File: src/rtl/kiu_pkg.sv
// ----------------------------------------------------------------------------
// kiu_pkg
// Shared definitions for the KIU external interrupt responder:
//   - kiu_state_e      : responder FSM states (IDLE / PEND / ACK)
//   - KIU_IRQ_VECTOR   : default handler address for a maskable IRQ
//   - KIU_URQ_VECTOR   : default handler address for a non-maskable URQ
//   - KIU_SYNC_STAGES  : default depth of the request synchroniser
// ----------------------------------------------------------------------------
package kiu_pkg;

   typedef enum logic [1:0] {
      IDLE = 2'd0,   // waiting for a request edge from the controller
      PEND = 2'd1,   // interrupt presented to the pipeline
      ACK  = 2'd2    // pipeline took it; toggle the acknowledge once
   } kiu_state_e;

   localparam logic [31:0] KIU_IRQ_VECTOR  = 32'h0000_0008;
   localparam logic [31:0] KIU_URQ_VECTOR  = 32'h0000_0004;
   localparam int          KIU_SYNC_STAGES = 2;

endpackage

File: src/rtl/kiu_sync_chain.sv
// ----------------------------------------------------------------------------
// kiu_sync_chain
// Multi-flop synchroniser that brings a single-bit signal from the IO clock
// domain into the system clock domain. All stages clear on reset.
//
// Parameters:
//   STAGES : number of flip-flops in the chain (at least 2)
// Ports:
//   clk    in   system clock
//   rst    in   asynchronous, active-high reset
//   d      in   asynchronous input bit
//   q      out  synchronised output (last stage of the chain)
// ----------------------------------------------------------------------------
module kiu_sync_chain #(
   parameter int STAGES = 2
) (
   input  logic clk,
   input  logic rst,
   input  logic d,
   output logic q
);

   // Depths below 2 give no metastability protection; clamp to 2.
   localparam int DEPTH = (STAGES < 2) ? 2 : STAGES;

   logic [DEPTH-1:0] chain;

   always_ff @(posedge clk or posedge rst) begin
      if (rst) begin
         chain <= '0;
      end else begin
         chain <= {chain[DEPTH-2:0], d};
      end
   end

   assign q = chain[DEPTH-1];

endmodule

File: src/rtl/kiu_ext_int_responder.sv
// ----------------------------------------------------------------------------
// kiu_ext_int_responder
// KIU-side responder for the external interrupt request/acknowledge
// protocol. A request pulse from the external interrupt controller (IO clock
// domain) is synchronised, edge-detected and turned into a pending IRQ
// (maskable) or URQ (non-maskable) for the core pipeline. When the pipeline
// takes the interrupt, the acknowledge line to the controller toggles once.
//
// Optional build macro:
//   KIU_SPURIOUS_DET_EN : enables the sticky Spurious protocol-violation flag.
//                         Without it Spurious is tied 0.
//
// Parameters:
//   SYNC_STAGES  : request synchroniser depth (minimum 2)
//   IRQ_VECTOR   : handler address for an IRQ (EIC_IntId = 0)
//   URQ_VECTOR   : handler address for a URQ (EIC_IntId = 1)
//
// Ports:
//   Clock             in   system clock
//   Reset             in   asynchronous, active-high reset
//   EIC_IntReq        in   request pulse from the controller (IO domain)
//   EIC_IntId         in   0 = IRQ, 1 = URQ; stable around the request
//   EIC_IntAck        out  toggle acknowledge back to the controller
//   Core_IntEnable    in   core interrupt enable; masks IRQ only
//   Core_IntReq       out  interrupt pending to the pipeline
//   Core_IntIsUrgent  out  pending interrupt is a URQ
//   Core_IntVector    out  handler address of the pending interrupt
//   Core_IntAck       in   one-cycle pulse: pipeline took the interrupt
//   Spurious          out  sticky protocol-violation flag
// ----------------------------------------------------------------------------
module kiu_ext_int_responder
   import kiu_pkg::*;
#(
   parameter int          SYNC_STAGES = KIU_SYNC_STAGES,
   parameter logic [31:0] IRQ_VECTOR  = KIU_IRQ_VECTOR,
   parameter logic [31:0] URQ_VECTOR  = KIU_URQ_VECTOR
) (
   input  logic        Clock,
   input  logic        Reset,
   input  logic        EIC_IntReq,
   input  logic        EIC_IntId,
   output logic        EIC_IntAck,
   input  logic        Core_IntEnable,
   output logic        Core_IntReq,
   output logic        Core_IntIsUrgent,
   output logic [31:0] Core_IntVector,
   input  logic        Core_IntAck,
   output logic        Spurious
);

   kiu_state_e  state;
   kiu_state_e  state_next;

   logic        req_sync;
   logic        req_sync_last;
   logic        req_rise;
   logic        is_urgent;
   logic        ack_level;

   logic        core_req;
   logic        core_urgent;
   logic [31:0] core_vector;

   // ------------------------------------------------------------------------
   // Request synchroniser and rising-edge detector
   // ------------------------------------------------------------------------
   kiu_sync_chain #(
      .STAGES (SYNC_STAGES)
   ) u_req_sync (
      .clk (Clock),
      .rst (Reset),
      .d   (EIC_IntReq),
      .q   (req_sync)
   );

   always_ff @(posedge Clock or posedge Reset) begin
      if (Reset) begin
         req_sync_last <= 1'b0;
      end else begin
         req_sync_last <= req_sync;
      end
   end

   // A controller pulse may span several system clocks; only its leading
   // edge counts as a request.
   assign req_rise = req_sync & ~req_sync_last;

   // ------------------------------------------------------------------------
   // FSM state register plus the latched interrupt type
   // ------------------------------------------------------------------------
   always_ff @(posedge Clock or posedge Reset) begin
      if (Reset) begin
         state     <= IDLE;
         is_urgent <= 1'b0;
      end else begin
         state <= state_next;
         // EIC_IntId is held stable by the controller across the whole
         // request, so sampling it on the qualifying edge is safe.
         if (state == IDLE && req_rise) begin
            is_urgent <= EIC_IntId;
         end
      end
   end

   // ------------------------------------------------------------------------
   // FSM next state and pipeline-facing outputs
   // ------------------------------------------------------------------------
   always_comb begin
      state_next  = state;
      core_req    = 1'b0;
      core_urgent = 1'b0;
      core_vector = IRQ_VECTOR;

      case (state)
         IDLE: begin
            // Request edges are only accepted here; elsewhere they drop.
            if (req_rise) begin
               state_next = PEND;
            end
         end

         PEND: begin
            // A URQ ignores the enable; an IRQ follows it combinationally,
            // so dropping the enable withdraws the request in the same cycle
            // while the interrupt itself stays pending.
            core_req    = is_urgent | Core_IntEnable;
            core_urgent = is_urgent;
            core_vector = is_urgent ? URQ_VECTOR : IRQ_VECTOR;
            if (Core_IntAck && core_req) begin
               state_next = ACK;
            end
         end

         ACK: begin
            state_next = IDLE;
         end

         default: begin
            state_next = IDLE;
         end
      endcase
   end

   assign Core_IntReq      = core_req;
   assign Core_IntIsUrgent = core_urgent;
   assign Core_IntVector   = core_vector;

   // ------------------------------------------------------------------------
   // Toggle acknowledge: one flip per pass through ACK
   // ------------------------------------------------------------------------
   always_ff @(posedge Clock or posedge Reset) begin
      if (Reset) begin
         ack_level <= 1'b0;
      end else if (state == ACK) begin
         ack_level <= ~ack_level;
      end
   end

   assign EIC_IntAck = ack_level;

   // ------------------------------------------------------------------------
   // Protocol-violation detection
   // ------------------------------------------------------------------------
`ifdef KIU_SPURIOUS_DET_EN
   logic spurious_flag;

   // Sticky until reset: a second request before the first was acknowledged,
   // or a pipeline acknowledge with nothing pending.
   always_ff @(posedge Clock or posedge Reset) begin
      if (Reset) begin
         spurious_flag <= 1'b0;
      end else if ((req_rise && state != IDLE) ||
                   (Core_IntAck && state != PEND)) begin
         spurious_flag <= 1'b1;
      end
   end

   assign Spurious = spurious_flag;
`else
   assign Spurious = 1'b0;
`endif

endmodule

File: config.mk
export PLATFORM = ihp-sg13g2
export DESIGN_NAME = kiu_ext_int_responder
export DESIGN_NICKNAME = d
export VERILOG_FILES = /design/src/rtl/kiu_pkg.sv /design/src/rtl/kiu_sync_chain.sv /design/src/rtl/kiu_ext_int_responder.sv
export SDC_FILE = /design/constraint.sdc
export NUM_CORES = 1
export LEC_CHECK = 0
export BUFFER_PORTS_ARGS = -buffer_cell sg13g2_buf_2
export CAP_MARGIN = 5
export CORE_AREA = 24 24 87 90
export CTS_BUF_LIST = sg13g2_buf_8
export CTS_CLUSTER_SIZE = 5
export DETAILED_ROUTE_END_ITERATION = 12
export DIE_AREA = 0 0 111 114
export GPL_TIMING_DRIVEN = 0
export PLACE_DENSITY = 0.54
export SYNTH_ARGS = -nofsm -noshare
export SYNTH_HDL_FRONTEND = slang
export SYNTH_SLANG_ARGS = --single-unit
File: constraint.sdc
create_clock -name Clock -period 0.8 [get_ports Clock]
set_input_delay 0.04 -clock Clock [delete_from_list [all_inputs] [get_ports Clock]]
set_output_delay 0.04 -clock Clock [all_outputs]
set_load 0.02 [all_outputs]
==> results of run 1 <==
-- routing by layer --
metal / track usage / vias to the layer above / wire [um]
Metal3: 0.04660 / 5 / 1088
Metal2: 0.04242 / 102 / 854
Metal5: 0 / - / 0
Metal1: - / 197 / -
Metal4: 0 / 0 / 6
-- flip-flops by register name, summed over array words and instances, names as in the netlist --
name,cells
state,2
u_req_sync.chain,2
EIC_IntAck,1
is_urgent,1
req_sync_last,1
-- cell usage in the layout, fill, tap and decap left out --
master / instances
dfrbpq_1: 6
nor2b_2: 2
nor2_1: 1
o21ai_1: 1
inv_1: 4
mux2_1: 1
buf_2: 9
buf_1: 31
xnor2_1: 1
nor3_2: 1
buf_8: 4
and2_1: 1
or2_2: 1
tielo: 31
dfrbpq_2: 1
nand2b_1: 2
a21oi_1: 1
nand2_2: 1
-- logic make-up (layout without fill, tap and decap cells) --
group,Yosys count,count (layout),synth area share
buffers and inverters,35,48,0.3341
AND/OR/NAND/NOR,9,9,0.1268
AO/OA/AOI/OAI,2,2,0.02439
multiplexers,1,1,0.02439
flip-flops,7,7,0.4610
XOR/XNOR,1,1,0.01951
other,1,31,0.009756
-- synth_stat cells (2+ instances only) --
| cell type | number | area, um2 |
|---|---|---|
| inv_1 | 3 | 16.33 |
| nor2b_2 | 2 | 25.40 |
| nand2b_1 | 2 | 18.14 |
| buf_1 | 32 | 232.2 |
| dfrbpq_1 | 7 | 342.9 |
-- report_power, final --
group / total, mW / internal (mW) / switching, mW
clock: 0.380 / 0.279 / 0.101
sequential: 0.620 / 0.577 / 0.0432
combinational: 0.344 / 0.157 / 0.187
total: 1.34 / 1.01 / 0.331
-- layout make-up --
| class | instances | area [um2] |
|---|---|---|
| clock buffer | 3 | 70.76 |
| tie | 31 | 225.0 |
| fill | 277 | 2662 |
| clock inverter | 1 | 5.443 |
| timing repair buffer | 10 | 105.2 |
| buffer | 31 | 225.0 |
| sequential | 7 | 344.7 |
| multi-input combinational | 13 | 148.8 |
| inverter | 3 | 16.33 |
-- critical path, delay by kind of cell, from the launching register on --
family                 cells  cell delay, ps
buffers and inverters      2             180
and+or+nand+nor            2             190
DFF                        1             200
-- path summary, 6_finish.rpt --
check / end / startpoint / slack [ps]
min: u_req_sync.chain[0]$_DFF_PP0_ / EIC_IntReq / 6
min in group asynchronous: state[0]$_DFFE_PP0P_ / Reset / 270
max: Core_IntIsUrgent / state[0]$_DFFE_PP0P_ / 70
max in group asynchronous: is_urgent$_DFFE_PP0P_ / Reset / 510
max reg2reg: state[1]$_DFFE_PP0P_ / state[0]$_DFFE_PP0P_ / 150
min reg2reg: u_req_sync.chain[1]$_DFF_PP0_ / u_req_sync.chain[0]$_DFF_PP0_ / 190
==> impl_results.md, run 1 <==
- Post-DRT Antenna Nets: 0
- Kind of start point of the critical path: register
- Share of layout cells above drive strength 1: 0.1919
- Pins over their fanout limit: 0
- First-pass GRT wire length: 2700 um
- Largest net degree at the start of global routing: 8
- Path depth of the worst reg2reg path: 3
- CTS tree: done
- Hold slack: 6.182 ps
- Post-CTS Setup Bufs: 0
- PwrDens: 1177 mW/mm2
- Finished Layout Cells: 99
- Clk Latency, worst-skew pair: 120 ps
- Cell-by-cell trace of the critical path: nor2b_2 > nand2_2 > inv_1 > buf_2
- Die Y: 114 um
- Final core occ: 0.3001
- RSZ-0062 raised after global routing: no
- Vias/cell: 3.071
- Max-cap viol count: 0
- Worst slew pin tran: 184.0 ps
- Cell Rows: 16
- Worst Path Arrival: 690 ps
- Vias in the first global route: 368
- Routability cong.: 0.5323
- Seq/Total Area, Yosys: 0.4610
- Total grt overflow: 0
- Setup CP Type: register to output pin
- P&R area growth vs syn: 53.41%
- Global Route Usage Sum: 0.02251
- CTS resizes: 1
- Top_reg_cell synth: dfrbpq_1
- Endpoints failing setup: 0
- Mean routed wirelength per cell: 19.69 um
- Total Power: 1.343 mW
- Setup_tns: 0 ps
- Core ar.: 0.003803 mm2
- Clock tree sinks: 7
- Slowest CP cell: dfrbpq_2
- TritonRoute pass-1 iters: 4
- Cts bufs inserted: 3
- ANT cells: 0
- Clk_skew: 0.9792 ps
- Lkg Pwr: 168.0 nW
- Placed cells: 96
- Post-route minimum period: 730.6 ps
- TAP cells: 0
- Place WS: 124.3 ps
- Final hold viol count: 0
- Routed vias: 304
- Placed instance area: 0.001052 mm2
- Die width: 111 um
- Status: complete, no violations
- Clk buf depth: 2
- Worst endpoint required time: 760 ps
- PortBufs: 10
- H-Tree Depth: 1
- Setup crit end kind: output pin
- Crit path largest cell delay: 200 ps
- I/O Pins: 42
- Yosys reg bits: 7
- Post-synth cell types: 15
- Initial Util: 0.1956
- Syn Inst Count: 56
- Initial antenna violation count: 0
- Total Nets Final: 106
- Worst-path fanout max: 5
- HPWL Detailed: 1756 um
- Clock transition at path regs: 20 ps
- Final period util: 0.9132
- Fmax: 1.369 GHz
- Synthesized cell area: 743.9 um2
- Final instance area: 0.001141 mm2
- Clk root buf: buf_8
- Routed WL: 1949 um
- DR DRC count: 0
- Die area: 0.01265 mm2
- Max-slew violations: 0
- Post-CTS Hold Buffers: 0
- Initial DRC count: 19
- Hold crit path type: primary input to register
- Synthesized area per cell: 13.28 um2
- Yosys warns: 1
- Max IR drop VDD: 0.006915 V
- Slew HR: 0.9266
- Fin worst setup slack: 69.41 ps
- Hold path cells: 1
Note: power is estimated with default switching activity, not from simulation.
==> inputs of run 2 (changes only) <==
- CTS_BUF_LIST: sg13g2_buf_8 -> not set
==> run 2 against run 1 <==
  * Final cell count grew 4.0%
  * Global-route usage rose by 0.066 points
  * Clock-buffer cell count unchanged
  * Register-to-register slack got worse by 120 ps
  * Sequential power decreased by 1%
  * Die area did not move
  * Sequential share of layout area barely moved
  * Clock power decreased by 58%
  * Critical path type is now register to register
  * Critical endpoint is now is_urgent$_DFFE_PP0P_
  * Largest power group unchanged
  * Highest routed layer unchanged
==> impl_results.md, run 2 (synthesis results as in run 1) <==
- Total Power: 1.152 mW
- Setup CP Type: register to register
- CP bufs+invs: 2
- Max-cap viol count: 0
- Clk_skew: 5.363 ps
- First-pass GRT wire length: 2800 um
- Kind of start point of the critical path: register
- Clk Latency, worst-skew pair: 150 ps
- Metal2 wire length: 952 um
- Final core occ: 0.2996
- Fmax: 1.306 GHz
- Metal4 wire length: 5 um
- Final hold viol count: 0
- Core ar.: 0.003803 mm2
- Slew HR: 0.9255
- Initial DRC count: 36
- P&R area growth vs syn: 53.17%
- I/O Pins: 42
- CTS tree: done
- Highest Signal Layer: Metal4
- Slowest CP cell: dfrbpq_2
- TritonRoute pass-1 iters: 2
- Post-DRT Antenna Nets: 0
- Clock tree sinks: 7
- Max IR drop VDD: 0.006672 V
- Vias/cell: 3.136
- Endpoints failing setup: 0
- Clk buf depth: 2
- Total Nets Final: 110
- Clock transition at path regs: 50 ps
- Worst slew pin tran: 186.9 ps
- Share of layout cells above drive strength 1: 0.2039
- Crit path largest cell delay: 190 ps
- Die Y: 114 um
- ANT cells: 0
- Post-route minimum period: 765.9 ps
- PwrDens: 1011 mW/mm2
- TAP cells: 0
- Max-slew violations: 0
- Global Route Usage Sum: 0.02317
- Hold slack: 41.20 ps
- Initial antenna violation count: 0
- Vias in the first global route: 377
- Routed vias: 323
- Final period util: 0.9574
- HPWL Detailed: 1756 um
- Largest net degree at the start of global routing: 8
- Mean routed wirelength per cell: 20.01 um
- PortBufs: 10
- H-Tree Depth: 1
- Routed WL: 2061 um
- Total grt overflow: 0
- CP delay by family, top: flip-flops
- CP most frequent cell: buf_1
- Setup crit end kind: register
- RSZ-0062 raised after global routing: no
- Cell-by-cell trace of the critical path: buf_1 > buf_1 > nor3_2 > mux2_1
- Pins over their fanout limit: 0
- Status: complete, no violations
- Cell Rows: 16
- Largest regs: state x2, u_req_sync.chain x2
- Die area: 0.01265 mm2
- Commonest non-fill, non-tap cell in the layout: buf_1
- DR DRC count: 0
- Routability cong.: 0.5323
- Die width: 111 um
- Initial Util: 0.1956
- Commonest cells after routing, fill and taps aside: buf_1 (33), tielo (31), buf_2 (13)
- Worst Path Arrival: 800 ps
- Setup_tns: 0 ps
- Cts bufs inserted: 3
- Clk root buf: buf_2
- Worst endpoint required time: 830 ps
- Worst-path fanout max: 4
- Metal3 wire len: 1102 um
- Hold crit path type: primary input to register
- Lkg Pwr: 167.0 nW
run 2: area by class of cell:
type / instances / area [um2]
inverter: 3 / 18.14
fill: 279 / 2664
buffer: 32 / 234.1
sequential: 7 / 344.7
clock buffer: 3 / 27.22
multi-input combinational: 13 / 148.8
clock inverter: 1 / 5.443
tie: 31 / 225.0
timing repair buffer: 13 / 136.1
run 2: worst reg2reg max path, delay by kind of cell, from the launching register on:
kind                   cells  stage delay (ps)
DFF                        1              190
and+or+nand+nor            1              110
buffers and inverters      2              180
muxes                      1              170
run 2: final timing paths:
path,startpoint,end,slack (ps),depth (start not counted)
min,Core_IntAck,state[1]$_DFFE_PP0P_,40,2
max reg2reg,state[0]$_DFFE_PP0P_,is_urgent$_DFFE_PP0P_,30,4
max,state[0]$_DFFE_PP0P_,is_urgent$_DFFE_PP0P_,30,4
min reg2reg,u_req_sync.chain[0]$_DFF_PP0_,u_req_sync.chain[1]$_DFF_PP0_,200,0
min in group asynchronous,Reset,state[0]$_DFFE_PP0P_,240,2
max in group asynchronous,Reset,is_urgent$_DFFE_PP0P_,540,2
run 2: metal layers:
layer,track usage,vias up
Metal5,0,-
Metal4,0,0
Metal3,0.04746,2
Metal2,0.04435,116
Metal1,-,205
run 2: report_power, final:
part	switching [mW]	internal, mW
sequential	0.0376	0.573
clock	0.0814	0.0778
combinational	0.206	0.176
total	0.325	0.827
run 2: through the flow:
step	std cells	area, um2	setup slack [ps]
2_1_floorplan	86	961.6	21.01
3_3_place_gp	96	1052	132.2
3_5_place_dp	96	1052	124.3
4_1_cts	102	1110	4.267
5_1_grt	103	1139	2.390
6_report	103	1139	34.12
run 2: timing repair:
item / CTS / global route
endpoints found under the setup margin: 1 / 1
setup buffers: 1 / 1
endpoints found under the hold margin: 1 / 0
pin swaps: 0 / 1
resized for setup: 1 / 4
hold buffers: 1 / 0
==> inputs of run 3 (changes only) <==
- PLACE_DENSITY: 0.54 -> 0.41
==> run 3 against run 2 <==
  * Routed wire length fell by 5.7%
  * Global-route usage down 0.20 points
  * Final cell count fell by 0.97%
  * Sequential cell count unchanged
  * Sequential power about the same
  * Clock skew about the same
  * Sequential share of layout area is 0.29 points higher
  * Clock power is essentially flat
  * Die area stayed put
  * Hold slack improved by 7.9 ps
  * Utilization down 0.29 points
  * Clock-buffer cell count stayed put
  * Largest power group unchanged
==> impl_results.md, run 3 (synthesis results as in run 1) <==
- Layout fillers: 265
- Vias in the first global route: 330
- Vias/cell: 3.049
- Fmax: 1.355 GHz
- Clk Latency, worst-skew pair: 150 ps
- Setup CP Type: register to output pin
- R2r setup slk: 120 ps
- Total Nets Final: 109
- PwrDens: 1003 mW/mm2
- Hold crit path type: primary input to register
- CTS tree: done
- TritonRoute pass-1 iters: 4
- Slew HR: 0.9266
- Setup crit end kind: output pin
- TAP cells: 0
- Cts bufs inserted: 3
- Clk buf depth: 2
- Initial Util: 0.1956
- Fin worst setup slack: 61.96 ps
- PortBufs: 10
- Status: complete, no violations
- Share of layout cells above drive strength 1: 0.1863
- Commonest cells after routing, fill and taps aside: buf_1 (33), tielo (31), buf_2 (12)
- Total grt overflow: 0
- Final core occ: 0.2968
- Hold slack: 49.13 ps
- Max-cap viol count: 0
- Placed instance area: 0.001052 mm2
- Setup_tns: 0 ps
- Endpoints failing setup: 0
- Worst Path Arrival: 700 ps
- Worst endpoint required time: 760 ps
- Max IR drop VDD: 0.004211 V
- Core ar.: 0.003803 mm2
- I/O Pins: 42
- Final hold viol count: 0
- Clock transition at path regs: 40 ps
- H-Tree Depth: 1
- Clock tree sinks: 7
- Pins over their fanout limit: 0
- Routed WL: 1944 um
- Global Route Usage Sum: 0.02120
- Kind of start point of the critical path: register
- Clk_skew: 5.462 ps
- Max-slew violations: 0
- Commonest non-fill, non-tap cell in the layout: buf_1
- Post-DRT Antenna Nets: 0
- Place WS: 123.5 ps
- Cell Rows: 16
- Post-route minimum period: 738.0 ps
- ANT cells: 0
- FF-to-FF End: is_urgent$_DFFE_PP0P_
- Routed vias: 311
- Largest net degree at the start of global routing: 8
- First-pass GRT wire length: 2584 um
- Crit path largest cell delay: 200 ps
- HPWL Detailed: 1737 um
- DR DRC count: 0
- Slowest CP cell: dfrbpq_2
- Worst-path fanout max: 3
- Die area: 0.01265 mm2
- Worst Hold Launch: Core_IntAck
- R2R Path Start: state[0]$_DFFE_PP0P_
- Worst slew pin tran: 184.1 ps
- Cell-by-cell trace of the critical path: nor2b_2 > nand2_2 > inv_1 > buf_2
- Worst Setup SP: state[0]$_DFFE_PP0P_
- Hold path cells: 2
- Initial DRC count: 7
- Die Y: 114 um
- Hold endpoint: state[1]$_DFFE_PP0P_
- Final instance area: 0.001129 mm2
- Mean routed wirelength per cell: 19.06 um
- Final period util: 0.9225
- Largest regs: state x2, u_req_sync.chain x2
- Path depth of the worst reg2reg path: 3
- Die width: 111 um
- Routability cong.: 0.5155
- Initial antenna violation count: 0
- Clk root buf: buf_2
- Lkg Pwr: 170.3 nW
- P&R area growth vs syn: 51.71%
run 3: repair_timing:
item	4_1_cts	5_1_grt
hold endpoints to repair	1	0
resized for setup	1	2
setup endpoints to repair	1	2
setup buffers	0	2
hold buffers	1	0
run 3: cell type report:
cell class,instances,area (um2),area share
tie cells,31,225.0,0.1994
plain buffers,31,225.0,0.1994
clock inverters,1,5.443,0.004823
clock buffers,3,27.22,0.02412
flip-flops and latches,7,344.7,0.3055
repair buffers,13,136.1,0.1206
inverters,3,16.33,0.01447
multi-input cells,13,148.8,0.1318
run 3: metal layers:
layer	vias to the layer above	track usage	routed length [um]
Metal2	107	0.04859	1113
Metal1	204	-	-
Metal4	0	0	0
Metal5	-	0	0
Metal3	0	0.03751	831
run 3: power by group:
part           total, mW  internal (mW)  switching (mW)
logic              0.365          0.169           0.197
registers          0.609          0.574          0.0353
clock network      0.158         0.0777          0.0797
run 3: metrics by stage:
| stage | power [mW] | instances |
|---|---|---|
| finish | 1.132 | 102 |
| floorplan | 0.8432 | 86 |
| global placement | 0.9343 | 96 |
| CTS | 1.098 | 101 |
| global route | 1.202 | 102 |
| detailed placement | 0.9357 | 96 |
run 3: worst max-delay path by stage:
stage | end | slack (ps)
detailed placement | state[1]$_DFFE_PP0P_ | 120
CTS | Core_IntVector[2] | 0.8
global route | Core_IntIsUrgent | -5
finish | Core_IntIsUrgent | 60
global placement | state[1]$_DFFE_PP0P_ | 130
floorplan | Core_IntVector[2] | 20
run 3: worst max-delay path: cells and delay by family (launching register included):
family	cells	cell delay (ps)
DFF	1	200
and+or+nand+nor	2	180
buffers and inverters	2	170
